`src/rtl/vga_pixel_gen.sv`:
```
// VGA 640x480 pixel generator: turns the sync generator's pixel_X/pixel_Y
// into registered RGB. It supports four test patterns, and mode/colour
// updates are deferred to the frame boundary.
`timescale 1ns/1ps
module vga_pixel_gen #(
  parameter int HM       = 640,
  parameter int VM       = 480,
  parameter int BAR_W    = 80,
  parameter int BOX_X0   = 192,
  parameter int BOX_X1   = 447,
  parameter int BOX_Y0   = 112,
  parameter int BOX_Y1   = 367,
  parameter int CHK_LOG2 = 5
) (
  input  logic       CLK,
  input  logic       RESET,
  input  logic       p_tick,
  input  logic [9:0] pixel_X,
  input  logic [9:0] pixel_Y,
  input  logic       wr_req,
  input  logic [1:0] mode_in,
  input  logic [7:0] color_in,
  output logic       busy,
  output logic       wr_done,
  output logic       wr_err,
  output logic [7:0] rgb
);

  typedef enum logic {IDLE, PENDING} state_t;

  state_t     r_state;
  logic [1:0] r_mode, r_pend_mode;
  logic [7:0] r_color, r_pend_color;
  logic       r_busy, r_wr_done, r_wr_err;
  logic [7:0] r_rgb;

  logic       w_video_on, w_frame_bnd, w_in_box, w_chk_par;
  logic [2:0] w_bar_idx;
  logic [7:0] w_bar_rgb, w_pat;

  assign w_video_on  = (pixel_X < 10'(HM)) && (pixel_Y < 10'(VM));
  // First blanking line, first pixel: no visible pixel is being drawn here.
  assign w_frame_bnd = p_tick && (pixel_X == 10'd0) && (pixel_Y == 10'(VM));
  assign w_in_box    = (pixel_X >= 10'(BOX_X0)) && (pixel_X <= 10'(BOX_X1)) &&
                       (pixel_Y >= 10'(BOX_Y0)) && (pixel_Y <= 10'(BOX_Y1));
  assign w_chk_par   = pixel_X[CHK_LOG2] ^ pixel_Y[CHK_LOG2];

  // Bar index = pixel_X / BAR_W, done as a compare chain instead of a divider.
  always_comb begin
    w_bar_idx = 3'd0;
    for (int i = 1; i < 8; i++)
      if (pixel_X >= 10'(i * BAR_W)) w_bar_idx = 3'(i);
  end

  // Fixed colour-bar palette.
  always_comb begin
    w_bar_rgb = 8'h00;
    case (w_bar_idx)
      3'd0: w_bar_rgb = 8'hFF;
      3'd1: w_bar_rgb = 8'hFC;
      3'd2: w_bar_rgb = 8'h1F;
      3'd3: w_bar_rgb = 8'h1C;
      3'd4: w_bar_rgb = 8'hE3;
      3'd5: w_bar_rgb = 8'hE0;
      3'd6: w_bar_rgb = 8'h03;
      default: w_bar_rgb = 8'h00;
    endcase
  end

  // Pattern select from the active mode/colour.
  always_comb begin
    w_pat = r_color;
    case (r_mode)
      2'b00: w_pat = r_color;
      2'b01: w_pat = w_bar_rgb;
      2'b10: w_pat = w_in_box ? r_color : 8'h00;
      default: w_pat = w_chk_par ? ~r_color : r_color;
    endcase
  end

  // RGB register: loads every clock, so it stays aligned with the registered syncs.
  always_ff @(posedge CLK or posedge RESET) begin
    if (RESET) r_rgb <= 8'h00;
    else       r_rgb <= w_video_on ? w_pat : 8'h00;
  end

  // Update handshake FSM: hold one request and apply it at the frame boundary.
  always_ff @(posedge CLK or posedge RESET) begin
    if (RESET) begin
      r_state      <= IDLE;
      r_mode       <= 2'b00;
      r_color      <= 8'hFF;
      r_pend_mode  <= 2'b00;
      r_pend_color <= 8'h00;
      r_busy       <= 1'b0;
      r_wr_done    <= 1'b0;
      r_wr_err     <= 1'b0;
    end else begin
      r_wr_done <= 1'b0;
      r_wr_err  <= 1'b0;
      case (r_state)
        IDLE: begin
          if (wr_req) begin
            r_pend_mode  <= mode_in;
            r_pend_color <= color_in;
            r_busy       <= 1'b1;
            r_state      <= PENDING;
          end
        end
        default: begin
          if (w_frame_bnd) begin
            r_mode    <= r_pend_mode;
            r_color   <= r_pend_color;
            r_wr_done <= 1'b1;
            if (wr_req) begin
              // Back-to-back request rides the boundary: it becomes the new pending value.
              r_pend_mode  <= mode_in;
              r_pend_color <= color_in;
            end else begin
              r_busy  <= 1'b0;
              r_state <= IDLE;
            end
          end else if (wr_req) begin
            r_wr_err <= 1'b1;
          end
        end
      endcase
    end
  end

  assign busy    = r_busy;
  assign wr_done = r_wr_done;
  assign wr_err  = r_wr_err;
  assign rgb     = r_rgb;

endmodule

```
`config.mk`:
```
export PLATFORM = asap7
export DESIGN_NAME = vga_pixel_gen
export DESIGN_NICKNAME = d
export VERILOG_FILES = /design/src/rtl/vga_pixel_gen.sv
export SDC_FILE = /design/constraint.sdc
export NUM_CORES = 1
export LEC_CHECK = 0
export BUFFER_PORTS_ARGS = -buffer_cell BUFx2_ASAP7_75t_R
export CAP_MARGIN = 20
export CORE_ASPECT_RATIO = 0.5
export CORE_MARGIN = 1
export CORE_UTILIZATION = 35
export CORNER = BC
export CTS_CLUSTER_SIZE = 40
export DETAILED_ROUTE_END_ITERATION = 16
export GPL_TIMING_DRIVEN = 0
export REMOVE_ABC_BUFFERS = 1
export SYNTH_ARGS = -nofsm -noshare
export SYNTH_HDL_FRONTEND = slang
export SYNTH_SLANG_ARGS = --single-unit
```
`constraint.sdc`:
```
# times in ps, capacitances in fF
create_clock -name CLK -period 210 [get_ports CLK]
set_input_delay 10.5 -clock CLK [delete_from_list [all_inputs] [get_ports CLK]]
set_output_delay 10.5 -clock CLK [all_outputs]
set_load 10 [all_outputs]
```
==> flow_metrics.tcl, run 1 <==
set metrics [dict create \
    status "finished clean" \
    crit_path_cell_trace "BUFx2, OR3x1, OR5x1, OR5x1, AO21x2, NAND2x1, OA21x2" \
    coreArea_um2 72.2 \
    yosysTopAreaCellShare_pct 46.7 \
    place_hpwl_um 374 \
    num_vias 1898 \
    skew_ps 1.95 \
    timing.final.crit_share_pct 94.6 \
    grt_first_pass_wirelength_um 786 \
    critPathLaunchType "input port" \
    drtIter0Drc 20 \
    setup.worst_path.end_class "flip-flop" \
    first_global_vias 1781 \
    start_util_pct 36.0 \
    synth_cells 182 \
    drtAntennaViolNets 0 \
    finalMaxSlewViolations 0 \
    num_rows 22 \
    root_buffer "BUFx4" \
    totalWireLength_um 486 \
    ys_ff_latch 32 \
    synth.distinct_cells 26 \
    wire_per_inst_um 1.51 \
    final_nets 311 \
    worstPathRequired_ps 237 \
    grt_usage_pct 5.41 \
    worst_pin_slew_ps 208 \
    power_density_nw_per_um2 14800 \
    firstDrtPassIters 2 \
    hold_path_end "r_pend_color[3]" \
    relSlewSlack_pct 35.1 \
    syn_to_final_growth_pct 28.8 \
    dieArea_um2 115 \
    rsz0062_at_grt "false" \
    regToRegEndpoint "rgb[5]" \
    maxCapViolations 0 \
    antenna_cells_inserted 0 \
    fp.dieH_um 8.09 \
    hold_depth 4 \
    ys_top_cells_by_count "DFFASRHQNx1, OA21x2, INVx1" \
    power_w 0.000496 \
    drive_above_1_share_pct 42.4 \
    synthArstFlopShare_pct 100 \
    finalSetupViolCount 0 \
    ir_drop_mv 4.49 \
    synth_ff_type "DFFASRHQNx1" \
    cts_tree "done" \
    path_class "input port to flip-flop" \
    syn_area_per_cell_um2 0.143 \
    clkLatencyLatePin_ps 41 \
    numCtsBuffers 5 \
    clock_path_buffers 2 \
    slowest_delay_ps 44 \
    path_buf_inv 1 \
    final_cell_area_um2 33.5 \
    min_from "color_in[3]" \
    fmax_ghz 5.03 \
    startpoint "pixel_X[6]" \
    timing.critical_path.mode_cell "OR5x1" \
    htree_num_levels 2 \
    clkSinkCount 32 \
    crit_fanout 20 \
    ys_warn_count 1 \
    grt.overflow.total 0 \
    place_congestion 0.573 \
    seq_area_frac_synth_pct 46.7 \
    final_hold_viol_count 0 \
    min_period_ps 199 \
    yosysMostFrequentCell "DFFASRHQNx1" \
    p_leak_nw 17.6 \
    reg2reg_depth 5 \
    nFillCells 391 \
    io_buffers 44 \
    critPathArrivalTime_ps 226 \
    io_pins 45 \
    place_area_um2 31.0 \
    final_core_util_pct 46.4 \
    die_w_um 14.2 \
    crit_family "simple AND/OR/NAND/NOR gates" \
    tns_ps 0 \
    synth_top_cell_by_area "DFFASRHQNx1" \
    syn_area_um2 26.0 \
    r2r-start "r_mode[1]" \
    hp-class "input port to flip-flop" \
    grt_max_degree 33 \
    postCtsSetupBuffers 0 \
    critPathSlowestCell "AO21x2" \
    rrSetupSlack_ps 35 \
    drcViolationCount 0 \
    synth_area_leaders "DFFASRHQNx1, OA21x2, NAND2x1, AND2x2, AO21x1" \
    post_drt_via_cell_ratio 5.89 \
    clkTransAtPathRegs_ps 16 \
]
==> final cells by class <==
type                    count  area, um^2  share of cell area, %
clock buffers               7       0.816                   2.44
clock inverters             1      0.0729                  0.218
inverters                  22       0.962                   2.88
multi-input cells         118        12.0                   35.8
flip-flops and latches     32        12.1                   36.3
well taps                  44        1.28                   3.83
tie cells                  32        1.40                   4.18
repair buffers             66        4.81                   14.4
==> worst min-delay path, delay by kind of cell <==
family / cells / cell delay (ps)
AOI/OAI and AO/OA: 1 / 15
buffers and inverters: 3 / 34
==> flip-flops by register name, indices dropped and copies added, names as in the netlist <==
signal        count
r_mode            2
r_color           8
rgb               8
wr_err            1
busy              1
wr_done           1
r_pend_mode       2
r_state           1
r_pend_color      8
==> placed cells by master (no fill, tap or decap), drive strengths merged <==
cell type  Yosys  routed
BUF            9      73
DFFASRHQN     32      32
TIEHI          1      32
OA21          24      24
INV           22      23
NAND2         18      18
AND2          11      11
AO21          11      11
NOR2           8       8
AOI21          8       8
OR4            6       6
OR5            6       6
AND3           6       6
OR3            5       5
XNOR2          3       3
OAI21          3       3
OA211          2       2
AOI211         2       2
NOR3           1       1
XOR2           1       1
OA22           1       1
MAJ            1       1
AND4           1       1
==> what timing repair did <==
action	in CTS	in global routing
setup endpoints to repair	10	0
hold buffers	22	0
hold endpoints to repair	13	0
gates resized for setup	1	0
==> how the worst max path moves through the flow <==
stage | end | cells after the start
after floorplan | r_pend_color[0] | 6
after global placement | r_pend_color[5] | 7
after detailed placement | r_pend_color[6] | 7
after CTS | r_pend_color[6] | 7
after global routing | r_pend_color[6] | 7
final | r_pend_color[6] | 7
==> cell families (layout without fill, tap and decap cells) <==
family | after synthesis | after routing | synth area share [%]
other | 1 | 32 | 0.168
AO/OA/AOI/OAI | 51 | 51 | 20.9
AND/OR/NAND/NOR | 62 | 62 | 22.2
adder cells (fa/ha/maj) | 1 | 1 | 0.505
flip-flops | 32 | 32 | 46.7
XOR/XNOR | 4 | 4 | 2.47
buffers and inverters | 31 | 96 | 7.07
==> through the flow <==
step | std cells | hold WS (ps) | worst slack [ps]
floorplan | 204 | 9.83 | -4.97
global placement | 292 | 26.9 | -51.7
detailed placement | 292 | 27.0 | -53.7
CTS | 322 | 5.63 | 14.1
global route | 322 | 4.92 | 7.32
finish | 322 | 5.96 | 11.3
==> power breakdown <==
part	internal, W	leakage, nW	switching, W
clock	0.0000973	0.701	0.0000802
combinational	0.0000507	13.0	0.0000583
sequential	0.000200	3.85	0.00000953
total	0.000348	17.6	0.000148
==> metal layers <==
metal	vias to the layer above	wire length (um)	global-route usage, %
M4	26	55	1.97
M1	772	-	-
M6	0	0	0
M5	0	28	2.76
M3	121	197	9.12
M2	979	205	13.0
M7	-	0	0
(Power assumes the default switching activity.)
==> run 2, diff against run 1 <==
- CORE_ASPECT_RATIO: 0.5 -> 0.75
==> run 2 against run 1 <==
Effect of this change: design area is 0.44% higher; power is 5.5% lower; via count is 1.0% lower; clock skew is 1.0 ps higher; non-clock buffer count stayed put; critical path depth stayed put; critical endpoint is now r_pend_color[4].
==> flow_metrics.tcl, run 2 (same netlist as run 1, synthesis figures left out) <==
set metrics [dict create \
    status "finished clean" \
    totalWireLength_um 451 \
    grt.overflow.total 0 \
    crit_path_cell_trace "BUFx2, OR3x1, OR5x1, OR5x1, AO21x2, NAND2x1, OA21x2" \
    clkSinkCount 32 \
    grt_max_degree 33 \
    place_hpwl_um 348 \
    final_cell_mix "BUFx2, DFFASRHQNx1, TIEHIx1" \
    timing.final.crit_share_pct 94.7 \
    final_hold_viol_count 0 \
    antenna_cells_inserted 0 \
    hp-class "input port to flip-flop" \
    clock_path_buffers 2 \
    m4_usage_pct 2.58 \
    slowest_delay_ps 44 \
    grt_usage_pct 5.26 \
    layout_commonest_cell "BUFx2" \
    grt_first_pass_wirelength_um 766 \
    wire_per_inst_um 1.36 \
    firstDrtPassIters 2 \
    rsz0062_at_grt "false" \
    p_leak_nw 17.4 \
    busiest_layer "M2" \
    io_buffers 44 \
    skew_ps 2.97 \
    fin_cells 332 \
    gr-usage-m3_pct 8.90 \
    io_pins 45 \
    critPathArrivalTime_ps 223 \
    worstPathRequired_ps 234 \
    critPathLaunchType "input port" \
    place_congestion 0.535 \
    coreArea_um2 72.0 \
    min_period_ps 199 \
    critPathSlowestCell "AO21x2" \
    htree_num_levels 2 \
    final_nets 311 \
    timing.critical_path.mode_cell "OR5x1" \
    final_cell_area_um2 33.6 \
    dieArea_um2 113 \
    crit_fanout 20 \
    m2_usage_pct 12.6 \
    path_class "input port to flip-flop" \
    relSlewSlack_pct 32.9 \
    post_drt_via_cell_ratio 5.66 \
    drtAntennaViolNets 0 \
    place_area_um2 31.2 \
    fp.dieH_um 9.46 \
    clkLatencyLatePin_ps 38 \
    nFillCells 394 \
    numCtsBuffers 5 \
    place_inst 302 \
    fmax_ghz 5.03 \
    finalSetupViolCount 0 \
    syn_to_final_growth_pct 29.3 \
    clkTransAtPathRegs_ps 23 \
    drtIter0Drc 48 \
    maxCapViolations 0 \
    root_buffer "BUFx2" \
    postCtsSetupBuffers 0 \
    power_density_nw_per_um2 13900 \
    worst_pin_slew_ps 215 \
    ir_drop_mv 3.27 \
    cts_tree "done" \
    finalMaxSlewViolations 0 \
    drive_above_1_share_pct 42.4 \
    num_rows 27 \
    die_w_um 11.9 \
    start_util_pct 36.1 \
    num_vias 1879 \
    first_global_vias 1811 \
    drcViolationCount 0 \
    setup.worst_path.end_class "flip-flop" \
]
==> run 2: changes by cell type in the layout (fill, tap and decap cells not counted) <==
cell,change
BUFx2,+5
BUFx4,-5
==> run 2: worst paths after layout <==
kind                                  from         endpoint  slack (ps)  cells after the start
hold / removal                  mode_in[0]   r_pend_mode[0]           8                      4
max in group asynchronous            RESET       r_color[6]         111                      2
setup reg to reg                 r_mode[1]           rgb[3]          34                      5
hold reg to reg            r_pend_color[1]       r_color[1]          39                      1
min in group asynchronous            RESET           rgb[2]          20                      2
setup / recovery                pixel_X[6]  r_pend_color[4]          11                      7
==> run 2: final cells by class <==
cell class / instances / area (um^2) / share of cell area, %
Clock buffer: 7 / 0.671 / 2.00
Clock inverter: 1 / 0.0729 / 0.217
Inverter: 22 / 0.962 / 2.86
Multi-Input combinational cell: 118 / 12.0 / 35.7
Sequential cell: 32 / 12.1 / 36.1
Tap cell: 54 / 1.57 / 4.69
Tie cell: 32 / 1.40 / 4.16
Timing Repair Buffer: 66 / 4.81 / 14.3
==> run 2: timing repair <==
item,in CTS,in global routing
resized for setup,1,0
endpoints found under the setup margin,10,0
hold endpoints to repair,13,0
hold buffers,22,0
==> run 2: through the flow <==
step | power (W) | setup WS [ps] | hold slack, ps | util [%] | setup TNS, ps
2_1_floorplan | 0.000283 | -4.97 | 9.83 | - | -49.7
3_3_place_gp | 0.000315 | -46.7 | 26.9 | 43.4 | -489
5_1_grt | 0.000484 | 9.75 | 5.59 | 46.7 | 0
4_1_cts | 0.000473 | 15.5 | 6.90 | 46.7 | 0
6_report | 0.000469 | 11.1 | 7.67 | 46.7 | 0
3_5_place_dp | 0.000315 | -49.0 | 26.9 | 43.4 | -510
==> run 2: worst max-delay path, delay by kind of cell <==
| family | cells | cell delay (ps) |
|---|---|---|
| AND/OR/NAND/NOR | 4 | 122 |
| AO/OA/AOI/OAI | 2 | 61 |
| buffers and inverters | 1 | 22 |
==> run 2: per-layer routing <==
metal / vias to the layer above / routed length (um)
M5: 0 / 26
M4: 35 / 38
M3: 92 / 194
M1: 772 / -
M7: - / 0
M2: 980 / 191
M6: 0 / 0
==> run 2: power by group <==
part / internal (W) / switching, W
Combinational: 0.0000507 / 0.0000583
Clock: 0.0000726 / 0.0000787
Sequential: 0.000199 / 0.00000958
Total: 0.000322 / 0.000147
==> run 3, diff against run 2 <==
- MAX_ROUTING_LAYER: unset -> M5
==> run 3 against run 2 <==
Effect of this change: sequential power barely moved; non-clock buffer count did not move; global-route usage rose by 1.6 points; via count fell by 0.21%; combinational power barely moved; die area did not move; maximum frequency fell by 0.18%; clock skew fell by 0.050 ps; power barely moved; critical endpoint unchanged.
==> flow_metrics.tcl, run 3 (same netlist as run 1, synthesis figures left out) <==
set metrics [dict create \
    final_hold_viol_count 0 \
    clkSinkCount 32 \
    dieArea_um2 113 \
    firstDrtPassIters 2 \
    final_nets 311 \
    skew_ps 2.92 \
    place_hpwl_um 348 \
    syn_to_final_growth_pct 29.3 \
    wire_per_inst_um 1.36 \
    place_area_um2 31.2 \
    layout_commonest_cell "BUFx2" \
    crit_path_cell_trace "BUFx2, OR3x1, OR5x1, OR5x1, AO21x2, NAND2x1, OA21x2" \
    first_global_vias 1792 \
    drcViolationCount 0 \
    drive_above_1_share_pct 42.4 \
    grt.overflow.total 0 \
    startpoint "pixel_X[6]" \
    grt_first_pass_wirelength_um 768 \
    rrSetupSlack_ps 34 \
    final_cell_area_um2 33.6 \
    timing.critical_path.mode_cell "OR5x1" \
    relSlewSlack_pct 33.0 \
    worst_pin_slew_ps 214 \
    cts_tree "done" \
    root_buffer "BUFx2" \
    m2_usage_pct 12.8 \
    fp.dieH_um 9.46 \
    hp-class "input port to flip-flop" \
    critPathArrivalTime_ps 223 \
    busiest_layer "M2" \
    critPathSlowestCell "AO21x2" \
    clkTransAtPathRegs_ps 23 \
    gr-usage-m3_pct 8.93 \
    m4_usage_pct 2.25 \
    drtAntennaViolNets 0 \
    ir_drop_mv 3.28 \
    drt-m2-wl_um 200 \
    finalMaxSlewViolations 0 \
    min_period_ps 199 \
    post_drt_via_cell_ratio 5.65 \
    rsz0062_at_grt "false" \
    crit_fanout 20 \
    dr_wl_m4_um 29 \
    min_from "mode_in[1]" \
    num_vias 1875 \
    tns_ps 0 \
    coreArea_um2 72.0 \
    worstPathRequired_ps 234 \
    power_density_nw_per_um2 13900 \
    clkLatencyLatePin_ps 37 \
    maxCapViolations 0 \
    num_rows 27 \
    p_leak_nw 17.4 \
    slowest_delay_ps 44 \
    numCtsBuffers 5 \
    htree_num_levels 2 \
    totalWireLength_um 452 \
    path_class "input port to flip-flop" \
    io_pins 45 \
    final_cell_mix "BUFx2, DFFASRHQNx1, TIEHIx1" \
    clock_path_buffers 2 \
    wl_m3_um 194 \
    status "finished clean" \
    setup.worst_path.end_class "flip-flop" \
    finalSetupViolCount 0 \
    critPathLaunchType "input port" \
    die_w_um 11.9 \
    io_buffers 44 \
    drtIter0Drc 34 \
    place_congestion 0.556 \
    grt_usage_pct 6.84 \
    timing.final.crit_share_pct 94.9 \
    antenna_cells_inserted 0 \
    r2r-start "r_mode[1]" \
    grt_max_degree 33 \
    fmax_ghz 5.02 \
    start_util_pct 36.1 \
]
==> run 3: cell counts in the layout (fill, tap and decap cells not counted) <==
Identical to the previous run, type by type.
==> run 3: layer usage <==
| layer | vias up | part of all wire, % |
|---|---|---|
| M1 | 772 | - |
| M2 | 988 | 44 |
| M3 | 80 | 43 |
| M4 | 35 | 6.4 |
| M5 | 0 | 6.2 |
| M6 | 0 | 0 |
| M7 | - | 0 |
==> run 3: per-stage QoR <==
stage	cells	worst slack, ps	total power, W	util [%]	hold WS [ps]
6_report	332	10.8	0.000469	46.7	7.98
2_1_floorplan	204	-4.97	0.000283	-	9.83
5_1_grt	332	9.82	0.000484	46.7	5.63
3_5_place_dp	302	-49.1	0.000315	43.4	26.9
3_3_place_gp	302	-46.8	0.000315	43.4	26.9
4_1_cts	332	15.4	0.000473	46.7	6.89
==> run 3: area by class of cell <==
class,count,area [um^2]
repair buffers,66,4.81
flip-flops and latches,32,12.1
tie cells,32,1.40
fillers,394,38.4
clock inverters,1,0.0729
multi-input cells,118,12.0
clock buffers,7,0.671
inverters,22,0.962
well taps,54,1.57
==> run 3: final timing paths <==
| check | end | cells past startpoint |
|---|---|---|
| min in group asynchronous | rgb[2] | 2 |
| min | r_pend_mode[1] | 4 |
| max | r_pend_color[4] | 7 |
| max in group asynchronous | r_color[6] | 2 |
| max reg2reg | rgb[3] | 5 |
| min reg2reg | r_color[1] | 1 |
==> run 3: report_power, final <==
| group | internal (W) | switching (W) |
|---|---|---|
| clock | 0.0000726 | 0.0000788 |
| combinational | 0.0000507 | 0.0000583 |
| sequential | 0.000199 | 0.00000957 |
==> run 3: timing repair <==
item | in CTS | in global routing
hold buffers | 22 | 0
endpoints found under the hold margin | 13 | 0
setup endpoints to repair | 10 | 0
setup buffers | 0 | 0
gates resized for setup | 1 | 0
==> run 3: worst max-delay path, delay by kind of cell <==
kind / cells / cell delay, ps
AO/OA/AOI/OAI: 2 / 62
buffers and inverters: 1 / 22
AND/OR/NAND/NOR: 4 / 122
